`src/rtl/id_ex_stage_pkg.sv`:
```
// Shared CPU definitions: control-bundle layout, ALUOp encodings and default
// datapath/register-specifier widths used by the ID/EX stage.
package id_ex_stage_pkg;

   localparam int DEF_DATA_W = 32;
   localparam int DEF_REG_AW = 5;
   localparam int CTRL_W     = 9;

   // Bit positions of the control bundle, MSB first
   localparam int CTRL_REG_WRITE  = 8;
   localparam int CTRL_MEM_TO_REG = 7;
   localparam int CTRL_MEM_READ   = 6;
   localparam int CTRL_MEM_WRITE  = 5;
   localparam int CTRL_BRANCH     = 4;
   localparam int CTRL_ALU_SRC    = 3;
   localparam int CTRL_REG_DST    = 2;
   localparam int CTRL_ALU_OP_HI  = 1;
   localparam int CTRL_ALU_OP_LO  = 0;

   typedef enum logic [1:0] {
      ALU_OP_ADD    = 2'b00,
      ALU_OP_BRANCH = 2'b01,
      ALU_OP_FUNCT  = 2'b10,
      ALU_OP_RSVD   = 2'b11
   } alu_op_e;

   typedef struct packed {
      logic    reg_write;
      logic    mem_to_reg;
      logic    mem_read;
      logic    mem_write;
      logic    branch;
      logic    alu_src;
      logic    reg_dst;
      alu_op_e alu_op;
   } ctrl_t;

   localparam ctrl_t CTRL_NOP = ctrl_t'(9'b0_0000_0000);

endpackage

```
`src/rtl/id_ex_stage_hazard_detect.sv`:
```
// Combinational load-use hazard detector: stalls PC and IF/ID while a load in
// EX writes a register the decoding instruction reads; a flush overrides it.
import id_ex_stage_pkg::*;

module hazard_detect #(
   parameter int REG_AW = DEF_REG_AW
) (
   input  logic              ex_valid,
   input  logic              ex_mem_read,
   input  logic [REG_AW-1:0] ex_rt,
   input  logic              id_valid,
   input  logic [REG_AW-1:0] id_rs,
   input  logic [REG_AW-1:0] id_rt,
   input  logic              flush,
   output logic              hazard,
   output logic              pc_write,
   output logic              if_id_write
);

   logic load_in_ex_s;
   logic src_match_s;

   // Rt is compared even for I-type consumers; Rd never participates
   always_comb begin
      load_in_ex_s = ex_valid && ex_mem_read && (ex_rt != {REG_AW{1'b0}});
      src_match_s  = (ex_rt == id_rs) || (ex_rt == id_rt);
      if (load_in_ex_s && id_valid && src_match_s) begin
         hazard = 1'b1;
      end else begin
         hazard = 1'b0;
      end
   end

   // Front-end enables: a squash must let the PC redirect through
   always_comb begin
      if (flush) begin
         pc_write    = 1'b1;
         if_id_write = 1'b1;
      end else if (hazard) begin
         pc_write    = 1'b0;
         if_id_write = 1'b0;
      end else begin
         pc_write    = 1'b1;
         if_id_write = 1'b1;
      end
   end

endmodule

```
`src/rtl/id_ex_stage.sv`:
```
// ID/EX pipeline register with load-use bubble insertion, branch flush and a
// saturating count of inserted load-use bubbles.
import id_ex_stage_pkg::*;

module id_ex_stage #(
   parameter int DATA_W = DEF_DATA_W,
   parameter int REG_AW = DEF_REG_AW
) (
   input  logic              clk,
   input  logic              rst,
   input  logic              id_valid,
   input  ctrl_t             id_ctrl,
   input  logic [DATA_W-1:0] id_rdata1,
   input  logic [DATA_W-1:0] id_rdata2,
   input  logic [DATA_W-1:0] id_imm,
   input  logic [DATA_W-1:0] id_pc4,
   input  logic [REG_AW-1:0] id_rs,
   input  logic [REG_AW-1:0] id_rt,
   input  logic [REG_AW-1:0] id_rd,
   input  logic              flush,
   output logic              ex_valid,
   output ctrl_t             ex_ctrl,
   output logic [DATA_W-1:0] ex_rdata1,
   output logic [DATA_W-1:0] ex_rdata2,
   output logic [DATA_W-1:0] ex_imm,
   output logic [DATA_W-1:0] ex_pc4,
   output logic [REG_AW-1:0] ex_rs,
   output logic [REG_AW-1:0] ex_rt,
   output logic [REG_AW-1:0] ex_rd,
   output logic              pc_write,
   output logic              if_id_write,
   output logic [15:0]       stall_cnt
);

   logic              ex_valid_r;
   ctrl_t             ex_ctrl_r;
   logic [DATA_W-1:0] ex_rdata1_r;
   logic [DATA_W-1:0] ex_rdata2_r;
   logic [DATA_W-1:0] ex_imm_r;
   logic [DATA_W-1:0] ex_pc4_r;
   logic [REG_AW-1:0] ex_rs_r;
   logic [REG_AW-1:0] ex_rt_r;
   logic [REG_AW-1:0] ex_rd_r;
   logic [15:0]       stall_cnt_r;
   logic              hazard_s;
   logic              bubble_s;
   logic              count_s;

   hazard_detect #(
      .REG_AW (REG_AW)
   ) u_hazard_detect (
      .ex_valid    (ex_valid_r),
      .ex_mem_read (ex_ctrl_r.mem_read),
      .ex_rt       (ex_rt_r),
      .id_valid    (id_valid),
      .id_rs       (id_rs),
      .id_rt       (id_rt),
      .flush       (flush),
      .hazard      (hazard_s),
      .pc_write    (pc_write),
      .if_id_write (if_id_write)
   );

   // Bubble and bubble-count qualifiers
   always_comb begin
      bubble_s = flush || hazard_s;
      if (hazard_s && !flush && (stall_cnt_r != 16'hFFFF)) begin
         count_s = 1'b1;
      end else begin
         count_s = 1'b0;
      end
   end

   // Valid/control half of the register: bubbles clear it, idle slots carry no control
   always_ff @(posedge clk or posedge rst) begin
      if (rst) begin
         ex_valid_r <= 1'b0;
         ex_ctrl_r  <= CTRL_NOP;
      end else if (bubble_s) begin
         ex_valid_r <= 1'b0;
         ex_ctrl_r  <= CTRL_NOP;
      end else begin
         ex_valid_r <= id_valid;
         ex_ctrl_r  <= id_valid ? id_ctrl : CTRL_NOP;
      end
   end

   // Data/specifier half: held across bubbles so only the control is squashed
   always_ff @(posedge clk or posedge rst) begin
      if (rst) begin
         ex_rdata1_r <= {DATA_W{1'b0}};
         ex_rdata2_r <= {DATA_W{1'b0}};
         ex_imm_r    <= {DATA_W{1'b0}};
         ex_pc4_r    <= {DATA_W{1'b0}};
         ex_rs_r     <= {REG_AW{1'b0}};
         ex_rt_r     <= {REG_AW{1'b0}};
         ex_rd_r     <= {REG_AW{1'b0}};
      end else if (!bubble_s) begin
         ex_rdata1_r <= id_rdata1;
         ex_rdata2_r <= id_rdata2;
         ex_imm_r    <= id_imm;
         ex_pc4_r    <= id_pc4;
         ex_rs_r     <= id_rs;
         ex_rt_r     <= id_rt;
         ex_rd_r     <= id_rd;
      end
   end

   // Saturating load-use bubble counter
   always_ff @(posedge clk or posedge rst) begin
      if (rst) begin
         stall_cnt_r <= 16'h0000;
      end else if (count_s) begin
         stall_cnt_r <= stall_cnt_r + 16'd1;
      end
   end

   assign ex_valid  = ex_valid_r;
   assign ex_ctrl   = ex_ctrl_r;
   assign ex_rdata1 = ex_rdata1_r;
   assign ex_rdata2 = ex_rdata2_r;
   assign ex_imm    = ex_imm_r;
   assign ex_pc4    = ex_pc4_r;
   assign ex_rs     = ex_rs_r;
   assign ex_rt     = ex_rt_r;
   assign ex_rd     = ex_rd_r;
   assign stall_cnt = stall_cnt_r;

endmodule

```
`config.mk`:
```
export PLATFORM = ihp-sg13g2
export DESIGN_NAME = id_ex_stage
export DESIGN_NICKNAME = d
export VERILOG_FILES = /design/src/rtl/id_ex_stage_pkg.sv /design/src/rtl/id_ex_stage_hazard_detect.sv /design/src/rtl/id_ex_stage.sv
export SDC_FILE = /design/constraint.sdc
export NUM_CORES = 1
export LEC_CHECK = 0
export ABC_AREA = 1
export BUFFER_PORTS_ARGS = -buffer_cell sg13g2_buf_2
export CELL_PAD_IN_SITES_DETAIL_PLACEMENT = 0
export CELL_PAD_IN_SITES_GLOBAL_PLACEMENT = 1
export CORE_MARGIN = 20
export CORE_UTILIZATION = 39
export DETAILED_ROUTE_END_ITERATION = 10
export PLACE_DENSITY_LB_ADDON = 0.1
export SYNTH_ARGS = -nofsm -noshare
export SYNTH_HDL_FRONTEND = slang
export SYNTH_HIERARCHICAL = 1
export SYNTH_SLANG_ARGS = --single-unit
```
`constraint.sdc`:
```
create_clock -name clk -period 4.9 [get_ports clk]
set_input_delay 1.225 -clock clk [delete_from_list [all_inputs] [get_ports clk]]
set_output_delay 1.225 -clock clk [all_outputs]
set_load 0.03 [all_outputs]
```
* Yosys cells after proc, flatten, opt, wreduce, memory -nomap -nowiden *
Cells that the tools add are included.
W data, S select, Z words.

cells by class
  $mul = 0
  multiplexer cells = 7
  eq/ne operators = 3
  bitwise gates (word level) = 0
  add/sub/neg operators = 1
  divide/modulo/power cells = 0
  $lt $le $gt $ge = 0
  reduce and logical (&&, ||, !) cells = 10
  shifts and indexed selects = 0

operators with widths
  cell                     count
  $mux W9                  2
  $add A16 B1 Y16 const B  1
  $ne A16 B16 Y1 const B   1
  $eq A5 B5 Y1             2
  $logic_and A1 B1 Y1      6
  $mux W1                  5
  $reduce_bool A5 Y1       1
  $logic_or A1 B1 Y1       2
  $logic_not A1 Y1         1

storage, ports and cells
  bits in registers = 169
  output and inout port bits = 171
  bits in read-only memories = 0
  bits in writable memories = 0
  memories = 0
  word-level logic and storage cells = 38
  bits in latches = 0

* Depth between registers and ports, before layout *
Gate-level depths: netlist of run 1.

  word-level depth = 8
  mapped depth = 12
  mapped depth without buffers = 11

* Cells and area by module *
The synthesis of run 1 kept the hierarchy.

modules (own cells, without submodules)
  module         instances  area an instance (um2)  seq. area each (um2)  cells each
  id_ex_stage    1          11713.8                 8279.1                405
  hazard_detect  1          292.1                   0.0                   28

* Worst setup path before layout of run 1 *
OpenSTA, ideal clock, no wires.

  path type = in2out
  start = input port id_rt[0]
  end = output port pc_write
  stages on the path = 7
  required time = 3.675 ns
  path buffers = 1
  setup slack = 1.721 ns
  arrival = 1.954 ns
  cells stage by stage = xnor2_1 > nand2_1 > nor2_1 > nand2_1 > nand2_2 > nand3_1 > buf_1

on the way
  longest elaborated chain between the ends = 6

ends and longest elaborated chain
  what                   line                             source
  start, declared        id_ex_stage.sv:18                input logic [REG_AW-1:0] id_rt,
  $eq A5 B5 Y1           id_ex_stage_hazard_detect.sv:26  src_match_s = (ex_rt == id_rs) || (ex_rt == id_rt);
  $logic_or A1 B1 Y1     id_ex_stage_hazard_detect.sv:26
  $logic_and A1 B1 Y1    id_ex_stage_hazard_detect.sv:27  if (load_in_ex_s && id_valid && src_match_s) begin
  $mux W1                id_ex_stage_hazard_detect.sv:27
  $mux W1 (2 in series)  n/a
  end, declared          id_ex_stage.sv:30                output logic pc_write,

Every way passes these cells.

* Final worst setup path of run 1 *
  start = input port id_rt[3]
  end = output port if_id_write

on the way
  longest elaborated chain between the ends = 6

ends and longest elaborated chain
  what                 line                             source
  $eq A5 B5 Y1         id_ex_stage_hazard_detect.sv:26
  $logic_or A1 B1 Y1   id_ex_stage_hazard_detect.sv:26
  $logic_and A1 B1 Y1  id_ex_stage_hazard_detect.sv:27
  $mux W1              id_ex_stage_hazard_detect.sv:27
  $mux W1              id_ex_stage_hazard_detect.sv:39  end else if (hazard) begin
  $mux W1              id_ex_stage_hazard_detect.sv:36  if (flush) begin
  end, declared        id_ex_stage.sv:31                output logic if_id_write,

Every way passes these cells.

==> results of run 1 <==
power by group through the flow:
stage | clock network, µW | registers, µW | logic [µW]
6_report | 1420 | 2010 | 393
5_1_grt | 1500 | 2020 | 416
4_1_cts | 1430 | 2010 | 397
3_5_place_dp | 0 | 2030 | 397
3_3_place_gp | 0 | 2030 | 393
2_1_floorplan | 0 | 2140 | 112
logic make-up (layout without fill, tap and decap cells):
kind of cell	Yosys count	count (layout)	synth area share [%]
flip-flops	169	169	69.0
buffers and inverters	31	444	1.69
AO/OA/AOI/OAI	6	6	0.453
multiplexers	143	143	21.6
AND/OR/NAND/NOR	62	62	4.62
XOR/XNOR	22	22	2.66
cells in the mapped netlist:
| cell type | number |
|---|---|
| a21oi_1 | 4 |
| and2_1 | 2 |
| buf_1 | 19 |
| dfrbpq_1 | 169 |
| inv_1 | 12 |
| mux2_1 | 143 |
| nand2_1 | 14 |
| nand2_2 | 5 |
| nand2b_1 | 2 |
| nand3_1 | 10 |
| nand4_1 | 2 |
| nor2_1 | 8 |
| nor2_2 | 3 |
| nor2b_1 | 10 |
| nor3_1 | 4 |
| nor3_2 | 2 |
| o21ai_1 | 2 |
| xnor2_1 | 16 |
| xor2_1 | 6 |
registers in the layout, indices dropped and copies added, names as in the netlist:
| name | count |
|---|---|
| ex_imm | 32 |
| ex_pc4 | 32 |
| ex_rdata1 | 32 |
| ex_rdata2 | 32 |
| ex_valid | 1 |
| ex_rs | 5 |
| stall_cnt | 16 |
| ex_rt | 5 |
| ex_rd | 5 |
| ex_ctrl | 9 |
per-stage QoR:
| step | cell area, µm² | worst slack [ns] |
|---|---|---|
| after global routing | 16700 | 1.65 |
| after global placement | 15200 | 1.72 |
| after CTS | 16700 | 1.70 |
| after detailed placement | 15200 | 1.69 |
| final | 16700 | 1.73 |
| after floorplan | 12000 | 0.594 |
layout make-up:
class                      instances  area [µm²]
clock buffer                      49        1500
clock inverter                     9        49.0
fill                            1573       13100
inverter                          12        65.3
multi-input combinational        233        3520
sequential                       169        8280
timing repair buffer             374        3310
worst paths after layout:
path / to / cells after the start / slack [ns] / from
setup / recovery: if_id_write / 8 / 1.73 / id_rt[3]
hold / removal: stall_cnt[8] / 1 / 0.30 / stall_cnt[8]
setup reg to reg: ex_rdata2[0] / 11 / 2.74 / ex_rt[3]
hold reg to reg: stall_cnt[8] / 1 / 0.30 / stall_cnt[8]
max in group asynchronous: ex_pc4[31] / 7 / 2.64 / rst
min in group asynchronous: ex_pc4[27] / 2 / 1.17 / rst
routing by layer:
layer	routed length, µm	track usage (%)
Metal4	247	0
Metal5	0	0
Metal2	14300	18.4
Metal3	15200	15.3
==> key figures, run 1 <==
Outcome
  – Status: finished with violations
  – Failing checks: max-fanout violations

GRT
  – Largest net degree at the start of global routing: 17
  – GRT overflow: 0
  – Total GRT Usage: 8.38%
  – Number of global-route vias before repair: ~5300
  – First-pass GRT wire length: 42100 µm
  – Initial antenna violation count: 0

Synth
  – Yosys top cell area share: around 69%
  – Ranking of synthesized cells by area: dfrbpq_1 69%, mux2_1 22%, xnor2_1 1.9%
  – Cell count after synthesis: approximately 430
  – Sequential area share after synthesis: slightly below 70%
  – Seq cells post-synth: 169
  – Synth unique cells: 19
  – Biggest area consumer among synthesized cells: dfrbpq_1
  – Synthesized area: between 10000 and 15000 µm²
  – Synth Net Count: 589
  – Yosys Warn Count: 4
  – Syn avg cell area: 27.7 µm²

STA
  – Max-fanout violation count: 1
  – Setup tns final: 0 ns
  – Final Hold Fails: 0
  – Fmax: 0.316 GHz
  – Period utilisation layout: 64.6%
  – Final Critical Period: about 3.2 ns
  – Hold Slack: 0.296 ns
  – Max_slew headroom: 85.2%
  – RSZ-0062 raised after global routing: no
  – Slew Viols, Final: 0
  – Final Setup Violations: 0
  – Clock Skew: 0.00345 ns
  – Worst Max-Slew Pin Slew: 0.370 ns

Clock tree
  – Register clock-pin slew on the reported worst setup and hold paths: 0.02 ns
  – Clock Path Buffers: 3
  – CTS H-tree lvls: 5
  – Post-CTS setup buffers: 0
  – CTS tree: done
  – Clock latency on the worst-skew pair: 0.37 ns
  – Cts repair resizes: 0
  – Total CTS buffers: slightly below 50
  – Root Buffer: buf_8
  – Clock Sinks: ~170
  – Hold buffers post-CTS: 0

Worst setup path
  – Critical Path AT: 1.94 ns
  – Setup CP Type: input port to output pin
  – CP required: approximately 3.7 ns
  – Slowest stage delay, CP: 0.15 ns
  – Crit end category: output pin
  – WP buf/inv: 2
  – Top delay family on crit path: simple AND/OR/NAND/NOR gates
  – Slowest cell on crit path: buf_2
  – Crit-path cells: buf_2 > xnor2_1 > nand2_1 > nor2_1 > nand2_1 > nand2_2 > nand3_1 > buf_2
  – Worst Setup Start Kind: input port
  – Critical path peak fanout: 2

Cells and area
  – Commonest non-fill, non-tap cell in the layout: buf_2
  – Final non-filler cell total: 846
  – Syn-to-layout area delta: 39.4%
  – N_diodes: 0
  – Core Util, Final: a little under three fifths
  – Final net count: between 900 and 1000
  – Commonest non-fill, non-tap cells in the layout: 329 x buf_2, 169 x dfrbpq_1, 143 x mux2_1
  – Fraction of final layout cells sized beyond drive strength 1: between 40% and 50%

Floorplanning
  – Placement Rows: 45
  – N_taps: 0
  – Core Region: 29800 µm²
  – Initial core utilization: about two fifths
  – Boundary Pins: about 330
  – Die Y: 215 µm
  – Die Width: 215 µm
  – Die area: 46400 µm²

Worst hold path
  – Hold crit path type: flop to flop

Power and ir drop
  – Net Sw Frac: 18.5%
  – VDD IR max: ~1.1 mV
  – Gate power share: 10.3%
  – Static leakage: 0.951 µW
  – Overall Power: 3820 µW
  – PD cells: 229 nW/µm²
  – Clock Power Share: 37.1%
  – Sequential Power Share: between 50% and 60%
  – Net Sw Power: 707 µW
  – Internal: between 3000 and 4000 µW

Routing
  – Drt wl/cell: 35.2 µm
  – Via count: 4634
  – 1st-pass router iterations: 4
  – Wirelength, routed: ~30000 µm
  – Initial DRC count: 198
  – Vias per cell: 5.48
  – Routed Antenna Nets: 0
  – DRC viols: 0

Job
  – Max Cap Viol: 0

Placement
  – Post-DP HPWL: 24600 µm
  – Routability congestion estimate: 0.614
  – DP Cell Count: 788
  – I/O Buffers: 326
No activity file was read; power rests on OpenSTA's default activity.
==> inputs of run 2 (changes only) <==
==> constraint.sdc (replaced) <==
create_clock -name clk -period 3.1 [get_ports clk]
set_input_delay 0.775 -clock clk [delete_from_list [all_inputs] [get_ports clk]]
set_output_delay 0.775 -clock clk [all_outputs]
set_load 0.03 [all_outputs]
==> run 2 against run 1 <==
Net effect: the run still ends with max-fanout violations unresolved; global-route usage grew 0.11 points; sequential power rose by 58%; hold slack improved by 0.0068 ns; register-to-register slack worse by 1.4 ns; final cell count is 0.59% higher; via count fell by 0.41%; combinational power rose by 59%; worst setup slack worse by 0.90 ns; clock power increased by 56%; final area grew 0.21%.
==> key figures, run 2 (synthesized netlist as in run 1, its figures left out) <==
Outcome
  – Status: finished with violations
  – Failing checks: max-fanout violations

Worst setup path
  – Slowest stage delay, CP: 0.16 ns (about the same)
  – Critical path peak fanout: 2 (unchanged)
  – Crit end category: output pin
  – Worst Setup Start Kind: input port
  – FF-to-FF path depth: 9 (-2)
  – CP required: 2.32 ns (-1.35 ns)
  – Top delay family on crit path: simple AND/OR/NAND/NOR gates
  – WP buf/inv: 2 (unchanged)
  – Crit-path cells: buf_2 > xnor2_1 > nand2_1 > nor2_1 > nand2_1 > nand2_2 > nand3_1 > buf_2
  – Reg2reg setup slack: 1.31 ns (-1.43 ns)
  – Critical Path AT: 1.49 ns (-0.45 ns)
  – Setup CP Type: input port to output pin
  – Crit. path cell count: 8 (unchanged)
  – Slowest cell on crit path: buf_2

STA
  – Final Critical Period: 2.26 ns
  – Fmax: about 0.44 GHz
  – Max-fanout violation count: 1 (unchanged)
  – Final Hold Fails: 0 (unchanged)
  – RSZ-0062 raised after global routing: no
  – Final Setup Violations: 0 (unchanged)
  – Worst Max-Slew Pin Slew: 0.341 ns (-0.0285 ns)
  – Max_slew headroom: 86.4% (+1.1 points)
  – Period utilisation layout: between 70% and 80%
  – Clock Skew: 0.00705 ns (+0.00360 ns)
  – Slew Viols, Final: 0 (unchanged)
  – Setup tns final: 0 ns (unchanged)

Worst hold path
  – Hold Crit Depth: 1 (unchanged)
  – Hold crit path type: flop to flop

GRT
  – Initial antenna violation count: 0 (unchanged)
  – GRT overflow: 0 (unchanged)
  – Largest net degree at the start of global routing: 17 (unchanged)
  – First-pass GRT wire length: 42800 µm (+1.8%)
  – Number of global-route vias before repair: 5384 (+0.79%)
  – Total GRT Usage: 8.50% (+0.11 points)

Clock tree
  – Register clock-pin slew on the reported worst setup and hold paths: 0.03 ns (about the same)
  – CTS H-tree lvls: 5 (unchanged)
  – Cts repair resizes: 0 (unchanged)
  – Total CTS buffers: 49 (unchanged)
  – Root Buffer: buf_8
  – Post-CTS setup buffers: 0 (unchanged)
  – Hold buffers post-CTS: 0 (unchanged)
  – Clock Path Buffers: 3 (unchanged)
  – Clock Sinks: 169 (unchanged)
  – Clock latency on the worst-skew pair: 0.37 ns (about the same)
  – CTS tree: done

Routing
  – 1st-pass router iterations: 4 (unchanged)
  – Routed Antenna Nets: 0 (unchanged)
  – Drt wl/cell: 35.2 µm (-0.18%)
  – Wirelength, routed: 29900 µm (+0.41%)
  – Initial DRC count: 87 (-56%)
  – Vias per cell: 5.42 (-1.0%)
  – Via count: 4615 (-0.41%)
  – DRC viols: 0 (unchanged)

Power and ir drop
  – Net Sw Frac: 18.3% (-0.23 points)
  – Clock Power Share: 36.9% (-0.2 points)
  – Gate power share: 10.3% (about the same)
  – PD cells: 359 nW/µm² (+57%)
  – Sequential Power Share: 52.8% (about the same)
  – Static leakage: 0.952 µW (about the same)
  – Net Sw Power: 1100 µW (+56%)
  – Internal: 4930 µW (+58%)
  – VDD IR max: 2.62 mV (+140%)

Cells and area
  – N_diodes: 0 (unchanged)
  – Syn-to-layout area delta: 39.7%
  – Commonest non-fill, non-tap cell in the layout: buf_2
  – Fraction of final layout cells sized beyond drive strength 1: 45.5% (-0.39 points)
  – Commonest non-fill, non-tap cells in the layout: 327 x buf_2, 169 x dfrbpq_1, 143 x mux2_1
  – Core Util, Final: 56.3% (+0.12 points)
  – Final net count: 1000 (+0.50%)

Floorplanning
  – Core Region: 29800 µm² (unchanged)
  – Die Width: 215 µm (unchanged)
  – Boundary Pins: 327 (unchanged)
  – Initial core utilization: 40.3% (unchanged)
  – Die area: 46400 µm² (unchanged)
  – Placement Rows: 45 (unchanged)
  – Die Y: 215 µm (unchanged)
  – N_taps: 0 (unchanged)

Placement
  – Routability congestion estimate: 0.599 (-2.6%)
  – Post-DP HPWL: 24800 µm (+0.55%)
  – I/O Buffers: 326 (unchanged)

Job
  – Max Cap Viol: 0 (unchanged)
==> run 2: cell count changes in the layout (fill, tap and decap cells not counted), sizes merged <==
cell,previous run,this run
buf,423,428
==> run 2: worst reg2reg max path: stages (launching register included) <==
cell and delay [ns]:
dfrbpq_1 0.26, xor2_1 0.16, nor2_2 0.06, nand2_2 0.03, nand2_2 0.05, and2_1 0.08, nor2_1 0.27, buf_1 0.28
buf_1 0.26, mux2_1 0.22
==> run 2: layout make-up <==
cell class | count | area, µm²
fillers | 1561 | 13000
flip-flops and latches | 169 | 8280
multi-input cells | 233 | 3520
repair buffers | 379 | 3340
clock buffers | 49 | 1500
inverters | 12 | 67.1
clock inverters | 9 | 49.0
==> run 2: worst paths after layout <==
check	start	to
max in group asynchronous	rst	ex_rdata2[18]
worst max register to register	ex_rt[3]	ex_rdata2[25]
min in group asynchronous	rst	ex_rdata2[7]
worst min-delay path	stall_cnt[15]	stall_cnt[15]
worst max-delay path	id_rt[3]	pc_write
worst min register to register	stall_cnt[15]	stall_cnt[15]
==> run 2: power groups by stage <==
stage                     clock [µW]  sequential [µW]  combinational (µW)
after floorplan                    0             3370                 177
after detailed placement           0             3200                 631
after CTS                       2260             3180                 632
after global placement             0             3200                 625
after global routing            2360             3200                 663
final                           2220             3180                 623
==> run 2: metal layers <==
layer,GRT usage [%],wire (µm),vias to the layer above
Metal4,0,143,0
Metal1,-,-,2457
Metal3,14.2,14000,14
Metal5,0,0,-
Metal2,20.4,15800,2144
==> run 2: stage by stage <==
stage	cell area, µm²	setup slack (ns)	std cells	total power [µW]	hold slack (ns)
global route	16800	0.748	851	6220	0.326
global placement	15200	0.713	793	3830	0.287
finish	16800	0.836	851	6030	0.303
detailed placement	15200	0.660	793	3830	0.299
floorplan	12000	0.654	433	3550	0.359
CTS	16800	0.813	851	6070	0.308
==> inputs of run 3 (changes only) <==
==> constraint.sdc (replaced) <==
create_clock -name clk -period 2.11 [get_ports clk]
set_input_delay 0.5275 -clock clk [delete_from_list [all_inputs] [get_ports clk]]
set_output_delay 0.5275 -clock clk [all_outputs]
set_load 0.03 [all_outputs]
==> run 3 against run 2 <==
Net effect: critical endpoint unchanged; hold slack worse by 0.0092 ns; flip-flop and latch count stayed put; clock power up 48%; die area is the same; critical path depth decreased by 1; the flow still finishes with violations (max-fanout violations); utilization increased by 0.59 points.
==> key figures, run 3 (synthesized netlist as in run 1, its figures left out) <==
Outcome
  – Status: finished with violations
  – Failing checks: max-fanout violations

Clock tree
  – Clock latency on the worst-skew pair: 0.37 ns (about the same)
  – CTS tree: done
  – Total CTS buffers: 49 (unchanged)
  – Register clock-pin slew on the reported worst setup and hold paths: 0.03 ns (about the same)
  – Clock Sinks: 169 (unchanged)
  – Post-CTS setup buffers: 0 (unchanged)
  – Cts repair resizes: 0 (unchanged)
  – CTS H-tree lvls: 5 (unchanged)
  – Root Buffer: buf_8
  – Hold buffers post-CTS: 0 (unchanged)
  – Clock Path Buffers: 3 (unchanged)

STA
  – Period utilisation layout: between 80% and 90%
  – Worst Max-Slew Pin Slew: 0.256 ns (-0.0850 ns)
  – Max_slew headroom: 89.8% (+3.4 points)
  – Final Hold Fails: 0 (unchanged)
  – Final Critical Period: 1.80 ns
  – Slew Viols, Final: 0 (unchanged)
  – Final Setup Violations: 0 (unchanged)
  – Final setup margin: 0.307 ns (-0.530 ns)
  – Setup tns final: 0 ns (unchanged)
  – Max-fanout violation count: 1 (unchanged)
  – Fmax: 0.555 GHz
  – RSZ-0062 raised after global routing: no
  – Clock Skew: 0.00505 ns (-0.00199 ns)

Routing
  – Via count: 4672 (+1.2%)
  – 1st-pass router iterations: 4 (unchanged)
  – Wirelength, routed: 30000 µm (about the same)
  – Vias per cell: 5.43 (about the same)
  – Drt wl/cell: 34.8 µm (-1.1%)
  – Initial DRC count: 154 (+77%)
  – DRC viols: 0 (unchanged)
  – Routed Antenna Nets: 0 (unchanged)

GRT
  – Number of global-route vias before repair: 5330 (-1.0%)
  – Initial antenna violation count: 0 (unchanged)
  – Total GRT Usage: 8.43% (-0.068 points)
  – First-pass GRT wire length: 42300 µm (-1.2%)
  – GRT overflow: 0 (unchanged)
  – Largest net degree at the start of global routing: 17 (unchanged)

Cells and area
  – Final non-filler cell total: 861 (+1.2%)
  – Final Cell Area: 16900 µm² (+1.0%)
  – Final net count: 1010 (+1.0%)
  – Commonest non-fill, non-tap cells in the layout: 338 x buf_2, 169 x dfrbpq_1, 143 x mux2_1
  – Fillers: 1540 (-1.3%)
  – Fraction of final layout cells sized beyond drive strength 1: 46.9% (+1.4 points)
  – Commonest non-fill, non-tap cell in the layout: buf_2
  – Syn-to-layout area delta: 41.1%
  – N_diodes: 0 (unchanged)

Power and ir drop
  – Net Sw Frac: 18.3% (+0.091 points)
  – VDD IR max: 5.01 mV (+91%)
  – Gate power share: 10.5% (+0.2 points)
  – Internal: 7250 µW (+47%)
  – PD cells: 524 nW/µm² (+46%)
  – Static leakage: 0.949 µW (-0.33%)
  – Overall Power: 8880 µW (+47%)
  – Clock Power Share: 36.9% (about the same)
  – Net Sw Power: 1630 µW (+48%)
  – Sequential Power Share: 52.6% (-0.2 points)

Placement
  – Placed Area: 15400 µm² (+1.2%)
  – Pre-CTS setup slack: 0.258 ns (-0.401 ns)
  – Post-DP HPWL: 24700 µm (-0.11%)
  – Routability congestion estimate: 0.597 (-0.22%)
  – DP Cell Count: 803 (+1.3%)
  – I/O Buffers: 326 (unchanged)

Worst hold path
  – Hold path start: stall_cnt[15]
  – Hold crit path type: flop to flop

Floorplanning
  – Die Width: 215 µm (unchanged)
  – Boundary Pins: 327 (unchanged)
  – Placement Rows: 45 (unchanged)
  – Die area: 46400 µm² (unchanged)
  – N_taps: 0 (unchanged)
  – Core Region: 29800 µm² (unchanged)
  – Die Y: 215 µm (unchanged)
  – Initial core utilization: 40.3% (unchanged)

Worst setup path
  – CP required: 1.58 ns (-0.74 ns)
  – Worst Setup Start Kind: flop
  – Critical path origin: ex_rt[0]
  – Worst R2R Start: stall_cnt[0]
  – Crit end category: output pin
  – Setup CP Type: flop to output pin
  – Critical Path AT: 1.28 ns (-0.21 ns)
  – Critical path peak fanout: 5 (+3)

Job
  – Max Cap Viol: 0 (unchanged)
run 3: metrics by stage:
step	hold slack (ns)	util, %
4_1_cts	0.279	56.9
6_report	0.294	56.9
2_1_floorplan	0.359	-
3_3_place_gp	0.283	51.6
5_1_grt	0.276	56.9
3_5_place_dp	0.287	51.6
run 3: worst max-delay path, stage by stage, from the launching register on:
cell	delay, ns
dfrbpq_1	0.24
xnor2_1	0.11
nand2_1	0.07
nor2_1	0.07
nand2_1	0.07
nand2_2	0.04
nand3_1	0.14
buf_2	0.16
run 3: power by group through the flow:
stage	Clock, µW	Sequential, µW	Combinational, µW
floorplan	0	4940	261
global placement	0	4700	931
detailed placement	0	4700	938
CTS	3320	4680	941
global route	3480	4700	985
finish	3280	4670	930
run 3: path summary, 6_finish.rpt:
check | cells after the start | endpoint | slack (ns)
max | 7 | pc_write | 0.31
min reg2reg | 1 | stall_cnt[15] | 0.29
max reg2reg | 10 | stall_cnt[2] | 0.44
min in group asynchronous | 3 | ex_rdata1[11] | 0.52
min | 1 | stall_cnt[15] | 0.29
max in group asynchronous | 5 | ex_imm[3] | 1.02
run 3: layout make-up:
type	count	area, µm²	share of cell area (%)
multi-input combinational	233	3520	20.8
timing repair buffer	389	3520	20.8
inverter	12	70.8	0.418
clock inverter	9	49.0	0.289
clock buffer	49	1500	8.88
sequential	169	8280	48.9
run 3: layer usage:
metal,up-vias,track usage (%),routed length (µm)
Metal1,2490,-,-
Metal2,2157,20.5,15700
Metal4,0,0,320
Metal5,-,0,0
Metal3,25,13.9,13900
